==> config.mk <==
export PLATFORM = asap7
export DESIGN_NAME = uart_transmitter
export DESIGN_NICKNAME = d
export VERILOG_FILES = /design/src/rtl/uart_transmitter.sv
export SDC_FILE = /design/constraint.sdc
export NUM_CORES = 1
export LEC_CHECK = 0
export BUFFER_PORTS_ARGS = -buffer_cell BUFx2_ASAP7_75t_R
export CAP_MARGIN = 10
export CELL_PAD_IN_SITES_DETAIL_PLACEMENT = 0
export CELL_PAD_IN_SITES_GLOBAL_PLACEMENT = 2
export CORE_MARGIN = 1
export CORE_UTILIZATION = 40
export CORNER = BC
export DETAILED_ROUTE_END_ITERATION = 10
export GPL_ROUTABILITY_DRIVEN = 0
export PLACE_DENSITY_LB_ADDON = 0.1
export SLEW_MARGIN = 20
export SYNTH_ARGS = -nofsm -noshare
export SYNTH_HDL_FRONTEND = slang
export SYNTH_SLANG_ARGS = --single-unit
==> constraint.sdc <==
# times in ps, capacitances in fF
create_clock -name clk_i -period 390 [get_ports clk_i]
set_input_delay 78 -clock clk_i [delete_from_list [all_inputs] [get_ports clk_i]]
set_output_delay 78 -clock clk_i [all_outputs]
set_load 2 [all_outputs]
==> src/rtl/uart_transmitter.sv <==
// 8N1 UART transmitter with a one-byte holding register so frames can be sent
// back-to-back without an idle gap on the line.
module uart_transmitter #(
  parameter int unsigned CLKS_PER_BIT = 868
) (
  input  logic       clk_i,
  input  logic       rst_i,
  input  logic [7:0] data_i,
  input  logic       data_i_valid,
  output logic       data_i_ready,
  output logic       tx_o,
  output logic       tx_busy_o,
  output logic       tx_done_o
);

  localparam int unsigned CW = $clog2(CLKS_PER_BIT);
  localparam logic [CW-1:0] BAUD_LAST = CW'(CLKS_PER_BIT - 1);
  localparam logic [CW-1:0] BAUD_PRE  = CW'(CLKS_PER_BIT - 2);

  typedef enum logic [1:0] {IDLE, START, DATA, STOP} state_e;

  state_e        state_q;
  logic [CW-1:0] baud_q;
  logic [2:0]    bit_q;
  logic [7:0]    shift_q;
  logic [7:0]    hold_q;
  logic          hold_full_q;
  logic          tx_q;
  logic          done_q;

  assign data_i_ready = !hold_full_q;
  assign tx_o         = tx_q;
  assign tx_done_o    = done_q;
  assign tx_busy_o    = (state_q != IDLE) || hold_full_q;

  always_ff @(posedge clk_i) begin
    if (rst_i) begin
      state_q     <= IDLE;
      baud_q      <= '0;
      bit_q       <= '0;
      shift_q     <= '0;
      hold_q      <= '0;
      hold_full_q <= 1'b0;
      tx_q        <= 1'b1;
      done_q      <= 1'b0;
    end else begin
      done_q <= 1'b0;
      // Accept and load are mutually exclusive: ready is low whenever a load can happen.
      if (data_i_valid && !hold_full_q) begin
        hold_q      <= data_i;
        hold_full_q <= 1'b1;
      end

      case (state_q)
        IDLE: begin
          tx_q <= 1'b1;
          if (hold_full_q) begin
            shift_q     <= hold_q;
            hold_full_q <= 1'b0;
            state_q     <= START;
            tx_q        <= 1'b0;
            baud_q      <= '0;
          end
        end
        START: begin
          if (baud_q == BAUD_LAST) begin
            baud_q  <= '0;
            bit_q   <= '0;
            tx_q    <= shift_q[0];
            state_q <= DATA;
          end else begin
            baud_q <= baud_q + 1'b1;
          end
        end
        DATA: begin
          if (baud_q == BAUD_LAST) begin
            baud_q <= '0;
            if (bit_q == 3'd7) begin
              tx_q    <= 1'b1;
              state_q <= STOP;
            end else begin
              bit_q   <= bit_q + 3'd1;
              shift_q <= shift_q >> 1;
              tx_q    <= shift_q[1];
            end
          end else begin
            baud_q <= baud_q + 1'b1;
          end
        end
        STOP: begin
          // Raised one cycle early so the registered pulse lands on the final stop cycle.
          if (baud_q == BAUD_PRE) begin
            done_q <= 1'b1;
          end
          if (baud_q == BAUD_LAST) begin
            baud_q <= '0;
            if (hold_full_q) begin
              shift_q     <= hold_q;
              hold_full_q <= 1'b0;
              tx_q        <= 1'b0;
              state_q     <= START;
            end else begin
              state_q <= IDLE;
            end
          end else begin
            baud_q <= baud_q + 1'b1;
          end
        end
        default: begin
          state_q <= IDLE;
          tx_q    <= 1'b1;
        end
      endcase
    end
  end

endmodule

==> results of run 1 <==
-- where the power goes --
part           total, mW  internal, mW  switching (mW)
clock             0.0882        0.0439          0.0444
sequential         0.142         0.137         0.00534
combinational     0.0296        0.0144          0.0152
-- Yosys cell counts, types with 2 or more instances --
cell,number
AND2x2,13
AND3x1,5
AND4x1,4
AO21x1,8
AOI21x1,4
BUFx2,8
DFFHQNx1,34
INVx1,19
NAND2x1,27
NOR2x1,10
OA211x2,17
OA21x2,14
OAI21x1,4
OR2x2,4
OR3x1,9
OR4x1,3
OR5x1,3
XOR2x2,2
-- how the worst max path moves through the flow --
stage	end	slack, ps	cells past startpoint
2_1_floorplan	shift_q[7]	187	6
3_3_place_gp	tx_done_o	160	4
3_5_place_dp	tx_done_o	160	4
4_1_cts	tx_busy_o	117	3
5_1_grt	tx_busy_o	111	3
6_report	tx_busy_o	117	3
-- through the flow --
step / total power, mW / setup slack, ps
3_5_place_dp: 0.177 / 160
2_1_floorplan: 0.172 / 187
3_3_place_gp: 0.177 / 160
5_1_grt: 0.267 / 111
6_report: 0.260 / 117
4_1_cts: 0.261 / 117
-- cells by family after synthesis --
family / synth area share [%]
and+or+nand+nor: 29.1
AOI/OAI and AO/OA: 23.1
DFF: 39.4
buffers and inverters: 6.54
xor gates and xnor gates: 1.91
-- sequential cells by signal (all words and copies together) (netlist names) --
name         flops
hold_full_q      1
shift_q          8
tx_o             1
hold_q           8
state_q          2
bit_q            3
baud_q          10
tx_done_o        1
-- final cells by class --
cell class | instances | area, µm²
multi-input combinational | 135 | 13.6
inverter | 19 | 0.831
fill | 329 | 33.9
sequential | 34 | 9.91
clock buffer | 8 | 0.787
timing repair buffer | 14 | 1.02
tap | 58 | 1.69
-- worst reg2reg max path: cells and delay by family (launching register included) --
kind               cells  stage delay [ps]
and+or+nand+nor        2               85
AOI/OAI and AO/OA      3               79
DFF                    1               55
-- layer usage --
| metal | vias to the layer above | GRT usage (%) |
|---|---|---|
| M2 | 888 | 13.7 |
| M7 | - | 0 |
| M3 | 70 | 10.2 |
| M5 | 0 | 1.55 |
| M4 | 12 | 2.15 |
| M6 | 0 | 0 |
| M1 | 701 | - |
==> reports/qor.csv, run 1 <==
stage,metric,value,unit
drt,vias_per_cell,6.24,
drt,m3_length,190,µm
floorplan,rows,29,
drt,drt_iter0_markers,13,
global_routing,globalRouteOverflowTotal,0,
setup_path,endpoint_kind,primary output,
drt,drt-wirelength-per-cell,1.58,µm
global_routing,grt_pass1_vias,1574,
global_routing,grt_max_degree,22,
yosys,synthCells,198,
setup_path,cp_top_family,flip-flops,
drt,dr.pass1.iters,3,
setup_path,start_kind,flop,
clocking,hold_buffers,0,
drt,dr_wl_m4,29,µm
yosys,synth.net_count,209,
clocking,post_cts_resized,0,
clocking,cts_root_buf,BUFx2,
cells_and_area,n_antenna_cell,0,
drt,antenna_left,0,
hold_path,min_to,shift_q[7],
drt,vias,1671,
timing,finalSetupTns,0,ps
yosys,synth_top_area_cell,DFFHQNx1,
placement,placed_area,27.1,µm²
clocking,htreeDepth,2,
yosys,synth_warnings,1,
cells_and_area,final_common_cell,DFFHQNx1,
setup_path,worstPathCellList,AND2x2 -> NAND2x1 -> BUFx2,
cells_and_area,finalNonFillerCells,268,
timing,finalSetupViolations,0,
yosys,ys_ff_latch,34,
hold_path,min_from,shift_q[7],
setup_path,cp_data_arrival_time,195,ps
setup_path,slowest_stage,DFFHQNx1,
setup_path,reg2reg_slack,164,ps
cells_and_area,final_cell_mix,"DFFHQNx1, NAND2x1, BUFx2",
setup_path,reg2regPathDepth,5,
timing,max_freq,3.66,GHz
cells_and_area,area_growth_syn_to_layout,10.6,%
timing,finalMaxSlewViolations,0,
job,maxCapViolations,0,
setup_path,rr_startpoint,baud_q[5],
setup_path,cp-startpoint,state_q[1],
timing,hold_slack,44.4,ps
global_routing,grt.total_usage,5.64,%
floorplan,io_pins,15,
timing,fin_crit,273,ps
placement,io_buffers,14,
clocking,clock_latency,38,ps
setup_path,worstReg2RegEnd,shift_q[5],
yosys,synth_flop_cell,DFFHQNx1,
yosys,synth.top_cell.area_share,39.4,%
clocking,path_clk_slew,23,ps
setup_path,critPathMaxStageDelay,66,ps
power,ir_drop,1630,µV
hold_path,hold_depth,2,
drt,m2_length,196,µm
floorplan,fp.dieW,9.94,µm
cells_and_area,drive_gt1_share,35.2,%
cells_and_area,nets,220,
clocking,clock_path_buffers,2,
drt,drc_errors,0,
floorplan,core,61.7,µm²
cells_and_area,design_area,27.9,µm²
yosys,syn_area,25.2,µm²
clocking,numCtsBuffers,5,
placement,dp_cells,260,
yosys,ys_seq_area_share,39.4,%
timing,worst_slew_pin_slew,112,ps
drt,maxUsedRoutingLayer,M5,
floorplan,start_util,40.8,%
yosys,synthArstFlopShare,0,%
run_status,status,"finished, final reports clean",
yosys,ys_top_cells_by_area,"DFFHQNx1, NAND2x1, OA211x2",
setup_path,cp_num_buf_inv,1,
yosys,syn_area_per_cell,0.127,µm²
clocking,clock-sinks,34,
hold_path,hold_path.class,flop to flop,
clocking,cts_setup_buffers,0,
timing,rsz0062_at_grt,false,
cells_and_area,post-route-util,45.2,%
timing,slew_headroom,64.9,%
timing,finalHoldViolations,0,
setup_path,criticalPathCategory,flop to primary output,
setup_path,cp_data_required_time,312,ps
placement,dpl.hpwl,302,µm
setup_path,worstPathMaxFanout,11,
clocking,cts_tree,done,
power,p_leak,16.9,nW
power,p_per_area,9320,nW/µm²
yosys,synth.distinct_cells,28,
timing,clock_skew,2.74,ps
timing,min_period_over_period,70.0,%
drt,routed_wl,423,µm
floorplan,dieHeight,9.94,µm
floorplan,die_area,98.7,µm²
global_routing,grt_pass1_wl,703,µm
Power figures use the tool's default switching activity.
==> inputs of run 2 (changes only) <==
--- a/config.mk
+++ b/config.mk
@@ -5,12 +5,13 @@
 export SDC_FILE = /design/constraint.sdc
 export NUM_CORES = 1
 export LEC_CHECK = 0
+export ABC_AREA = 1
 export BUFFER_PORTS_ARGS = -buffer_cell BUFx2_ASAP7_75t_R
 export CAP_MARGIN = 10
 export CELL_PAD_IN_SITES_DETAIL_PLACEMENT = 0
 export CELL_PAD_IN_SITES_GLOBAL_PLACEMENT = 2
 export CORE_MARGIN = 1
-export CORE_UTILIZATION = 40
+export CORE_UTILIZATION = 36
 export CORNER = BC
 export DETAILED_ROUTE_END_ITERATION = 10
 export GPL_ROUTABILITY_DRIVEN = 0
==> constraint.sdc (replaced) <==
# times in ps, capacitances in fF
create_clock -name clk_i -period 230 [get_ports clk_i]
set_input_delay 46 -clock clk_i [delete_from_list [all_inputs] [get_ports clk_i]]
set_output_delay 46 -clock clk_i [all_outputs]
set_load 2 [all_outputs]
==> run 2 against run 1 <==
Worst setup slack worse by 98 ps. Die area up 22%. Cell count increased by 16%. Synthesized cell count grew 15%. Design area is 17% higher. Clock power rose to 2.7 times the previous value. Clock skew is 0.77 ps higher. Critical endpoint unchanged. Combinational power increased to 12 times the previous value. Sequential cell count did not move. Largest cell class unchanged. Wire length rose by 18%.
==> reports/qor.csv, run 2 <==
stage,metric,value,unit
setup_path,rr_startpoint,state_q[1],
clocking,clock_latency,40,ps
timing,fin_crit,211,ps
setup_path,worstPathCellList,AND3x1 -> INVx4 -> BUFx2,
clocking,cts_setup_buffers,0,
timing,max_freq,4.74,GHz
setup_path,worstReg2RegEnd,shift_q[5],
timing,finalSetupTns,0,ps
power,p_leak,18.9,nW
floorplan,rows,32,
clocking,hold_buffers,0,
yosys,ys_ff_latch,34,
clocking,path_clk_slew,29,ps
floorplan,dieHeight,11.0,µm
clocking,numCtsBuffers,5,
placement,placed_area,31.3,µm²
run_status,status,"finished, final reports clean",
cells_and_area,design_area,32.6,µm²
power,p_per_area,27200,nW/µm²
global_routing,globalRouteOverflowTotal,0,
drt,vias,1880,
hold_path,hold_depth,2,
yosys,ys_top_cells_by_count,"DFFHQNx1, NAND2x1, AO21x1, NOR2x1, INVx1",
yosys,synth_flop_cell,DFFHQNx1,
drt,drc_errors,0,
timing,finalSetupViolations,0,
drt,antenna_left,0,
cells_and_area,largest_reg_flops,10,
yosys,synth_xor_area_share,1.66,%
timing,finalMaxSlewViolations,0,
yosys,yosys.area_share.simple,30.3,%
drt,m2_length,255,µm
cells_and_area,largest_registers,"baud_q: 10 flops, hold_q: 8 flops, shift_q: 8 flops",
timing,clock_skew,3.50,ps
floorplan,fp.dieW,11.0,µm
yosys,yosysMostFrequentCell,DFFHQNx1,
clocking,post_cts_resized,0,
setup_path,cp-startpoint,hold_full_q,
timing,hold_slack,23.1,ps
global_routing,grt_max_degree,19,
drt,vias_per_cell,6.05,
yosys,ys_top_cells_by_area,"DFFHQNx1, NAND2x1, AO21x1",
setup_path,cp_data_arrival_time,165,ps
drt,routed_wl,501,µm
global_routing,grt_pass1_vias,1727,
job,maxCapViolations,0,
setup_path,criticalPathCategory,flop to primary output,
global_routing,grt.total_usage,5.35,%
cells_and_area,regMostFlops,baud_q,
timing,min_period_over_period,91.7,%
cells_and_area,drive_gt1_share,24.7,%
setup_path,reg2reg_slack,34,ps
yosys,synth_top_area_cell,DFFHQNx1,
yosys,synthCells,228,
clocking,cts_tree,done,
yosys,syn_area_per_cell,0.127,µm²
yosys,synthArstFlopShare,0,%
setup_path,cp_num_buf_inv,2,
timing,worst_slew_pin_slew,108,ps
cells_and_area,nets,257,
placement,dpl.hpwl,372,µm
setup_path,cp_top_family,flip-flops,
yosys,synth.top_cell.area_share,34.3,%
floorplan,io_pins,15,
cells_and_area,final_cell_mix,"DFFHQNx1, NAND2x1, NOR2x1, AO21x1, INVx1",
floorplan,core,77.0,µm²
clocking,cts_root_buf,BUFx2,
yosys,synth_fa_ha_area_share,0,%
yosys,synth_comb_area_leader,simple AND/OR/NAND/NOR gates,
hold_path,hold_path.class,primary input to flop,
global_routing,grt_pass1_wl,824,µm
setup_path,start_kind,flop,
floorplan,start_util,37.6,%
hold_path,min_to,hold_q[6],
setup_path,critPathMaxStageDelay,65,ps
timing,rsz0062_at_grt,false,
drt,drt_iter0_markers,47,
clocking,clock-sinks,34,
setup_path,cp_data_required_time,184,ps
drt,drt-wirelength-per-cell,1.61,µm
floorplan,die_area,120,µm²
clocking,htreeDepth,2,
placement,io_buffers,14,
cells_and_area,n_antenna_cell,0,
cells_and_area,post-route-util,42.4,%
yosys,ys_seq_area_share,34.3,%
drt,m3_length,208,µm
yosys,synth.net_count,239,
setup_path,slowest_stage,DFFHQNx1,
yosys,synth_warnings,1,
cells_and_area,area_growth_syn_to_layout,12.8,%
setup_path,endpoint_kind,primary output,
yosys,syn_area,28.9,µm²
timing,slew_headroom,66.1,%
setup_path,reg2regPathDepth,7,
power,ir_drop,7140,µV
yosys,synth-compound-area-share,25.6,%
drt,dr_wl_m4,25,µm
drt,maxUsedRoutingLayer,M5,
hold_path,min_from,data_i[6],
setup_path,worstPathMaxFanout,9,
clocking,clock_path_buffers,2,
timing,finalHoldViolations,0,
cells_and_area,final_common_cell,DFFHQNx1,
yosys,synth.distinct_cells,29,
drt,dr.pass1.iters,2,
## run 2: metrics by stage
step	std cells	total power, mW	setup WS, ps
6_report	311	0.889	19.2
5_1_grt	311	0.919	11.1
4_1_cts	311	0.896	17.1
3_5_place_dp	303	0.664	35.4
3_3_place_gp	303	0.666	37.3
2_1_floorplan	228	0.638	48.4
## run 2: worst register-to-register path: stages (launching register included)
cell      delay [ps]
DFFHQNx1          60
NOR2x2            27
INVx6             17
NAND2x2           13
OAI21x1            8
BUFx3             28
AO21x1            24
AOI21x1            9
## run 2: cells by family (layout without fill, tap and decap cells)
family	Yosys count	in the layout
xor+xnor	3	3
simple gates	86	86
flops	34	34
compound gates	70	70
buf+inv	35	54
## run 2: worst max path at each step
stage / end / depth (start not counted)
floorplan: shift_q[5] / 8
finish: tx_busy_o / 3
global route: tx_busy_o / 3
global placement: shift_q[5] / 7
CTS: tx_busy_o / 3
detailed placement: shift_q[4] / 7
## run 2: power by group
part | internal (mW) | total, mW | switching [mW]
sequential | 0.268 | 0.297 | 0.0292
combinational | 0.134 | 0.355 | 0.221
clock | 0.147 | 0.237 | 0.0895
## run 2: cell type report
| type | count | area, µm² |
|---|---|---|
| well taps | 64 | 1.87 |
| inverters | 25 | 1.24 |
| clock inverters | 1 | 0.0729 |
| clock buffers | 7 | 1.24 |
| repair buffers | 21 | 1.63 |
| flip-flops and latches | 34 | 9.91 |
| fillers | 396 | 44.4 |
| multi-input cells | 159 | 16.7 |
## run 2: per-layer routing
layer / vias to the layer above / GRT usage (%)
M4: 14 / 1.83
M7: - / 0
M6: 0 / 0
M2: 1021 / 14.3
M3: 54 / 8.65
M1: 791 / -
M5: 0 / 1.52
==> inputs of run 3 (changes only) <==
==> constraint.sdc (replaced) <==
# times in ps, capacitances in fF
create_clock -name clk_i -period 186 [get_ports clk_i]
set_input_delay 37.2 -clock clk_i [delete_from_list [all_inputs] [get_ports clk_i]]
set_output_delay 37.2 -clock clk_i [all_outputs]
set_load 2 [all_outputs]
==> run 3 against run 2 <==
Clock power up 11%. Sequential cell count unchanged. First-iteration DRC count down 13%. Design area up 5.5%. Critical path depth up 3.
==> reports/qor.csv, run 3 (synthesis results as in run 2) <==
stage,metric,value,unit
drt,drt-wirelength-per-cell,1.60,µm
cells_and_area,finalNonFillerCells,329,
timing,min_period_over_period,97.0,%
setup_path,cp_num_buf_inv,2,
power,p_per_area,33200,nW/µm²
global_routing,grt_max_degree,17,
global_routing,grt_pass1_wl,845,µm
cells_and_area,largest_registers,"baud_q: 10 flops, hold_q: 8 flops, shift_q: 8 flops",
setup_path,slowest_stage,DFFHQNx1,
drt,m2_length,262,µm
floorplan,core,77.0,µm²
setup_path,cp_top_family,compound AO/OA/AOI/OAI gates,
floorplan,io_pins,15,
placement,io_buffers,14,
floorplan,start_util,37.6,%
setup_path,worstPathMaxFanout,9,
cells_and_area,final_cell_mix,"DFFHQNx1, NAND2x1, NOR2x1, AO21x1, BUFx3",
timing,slew_headroom,75.0,%
hold_path,hold_path.class,primary input to flop,
clocking,clock_latency,39,ps
cells_and_area,design_area,34.4,µm²
clocking,clock_path_buffers,2,
cells_and_area,drive_gt1_share,30.6,%
cells_and_area,largest_reg_flops,10,
cells_and_area,post-route-util,44.7,%
timing,finalHoldViolations,0,
setup_path,worstPathCellList,BUFx6f -> BUFx3 -> AND2x2 -> AOI21x1 -> OAI21x1 -> AOI21x1,
floorplan,rows,32,
placement,placed_area,32.5,µm²
drt,routed_wl,525,µm
floorplan,dieHeight,11.0,µm
floorplan,die_area,120,µm²
setup_path,crit_top_cell,AOI21x1,
drt,drt_iter0_markers,41,
drt,drc_errors,0,
cells_and_area,final_common_cell,DFFHQNx1,
timing,worst_slew_pin_slew,80.1,ps
global_routing,globalRouteOverflowTotal,0,
setup_path,critPathMaxStageDelay,44,ps
timing,max_freq,5.54,GHz
setup_path,cp_data_required_time,214,ps
timing,worst_slack,5.49,ps
cells_and_area,regMostFlops,baud_q,
placement,place_ws,10.8,ps
timing,finalMaxSlewViolations,0,
drt,dr_wl_m4,27,µm
timing,fin_crit,181,ps
drt,m3_length,223,µm
clocking,numCtsBuffers,5,
cells_and_area,area_growth_syn_to_layout,19.0,%
cells_and_area,nets,275,
power,ir_drop,8620,µV
drt,dr.pass1.iters,3,
placement,dpl.hpwl,384,µm
drt,vias_per_cell,5.95,
clocking,path_clk_slew,27,ps
timing,hold_slack,15.2,ps
clocking,htreeDepth,2,
floorplan,fp.dieW,11.0,µm
run_status,status,"finished, final reports clean",
setup_path,criticalPathCategory,flop to flop,
setup_path,endpoint_kind,flop,
timing,rsz0062_at_grt,true,
drt,antenna_left,0,
timing,finalSetupViolations,0,
timing,clock_skew,3.53,ps
cells_and_area,n_antenna_cell,0,
clocking,cts_root_buf,BUFx2,
clocking,clock-sinks,34,
job,maxCapViolations,0,
drt,vias,1956,
clocking,cts_tree,done,
global_routing,grt.total_usage,5.54,%
global_routing,grt_pass1_vias,1807,
placement,dp_cells,315,
setup_path,start_kind,flop,
setup_path,cp_data_arrival_time,209,ps
power,p_leak,21.4,nW
[run 3: worst paths after layout]
kind / to / startpoint / cells after the start / slack, ps
max reg2reg: baud_q[6] / state_q[0] / 6 / 5
min: hold_q[6] / data_i[6] / 2 / 15
min reg2reg: tx_o / tx_o / 3 / 45
max: baud_q[6] / state_q[0] / 6 / 5
[run 3: metrics by stage]
stage	setup TNS [ps]	power, mW
finish	0	1.14
global route	-1.49	1.18
CTS	0	1.12
detailed placement	0	0.846
global placement	0	0.848
floorplan	0	0.789
[run 3: layer usage]
metal / vias up / share of wire [%] / track usage [%]
M7: - / 0 / 0
M2: 1055 / 50 / 14.2
M5: 0 / 2.1 / 1.73
M1: 827 / - / -
M4: 15 / 5.1 / 1.83
M3: 59 / 42 / 9.44
M6: 0 / 0 / 0
[run 3: layout make-up]
class	instances	area, µm²
Multi-Input combinational cell	159	16.8
Inverter	25	1.25
Fill cell	400	42.6
Clock buffer	8	1.15
Sequential cell	34	9.91
Tap cell	64	1.87
Timing Repair Buffer	39	3.46
[run 3: power breakdown]
group,switching (mW),total (mW),internal [mW]
sequential,0.0242,0.355,0.331
combinational,0.303,0.524,0.221
clock,0.105,0.262,0.157
total,0.432,1.14,0.709
[run 3: worst register-to-register path, delay by kind of cell, from the launching register on]
kind                   cells  stage delay [ps]
and+or+nand+nor            1               27
AOI/OAI and AO/OA          3               65
buffers and inverters      2               34
DFF                        1               44
[run 3: timing repair]
item	in CTS	in global routing
pin swaps	0	1
endpoints found under the setup margin	1	13
setup buffers	4	1
gates resized for setup	2	6
cloned	0	1
hold buffers	0	0
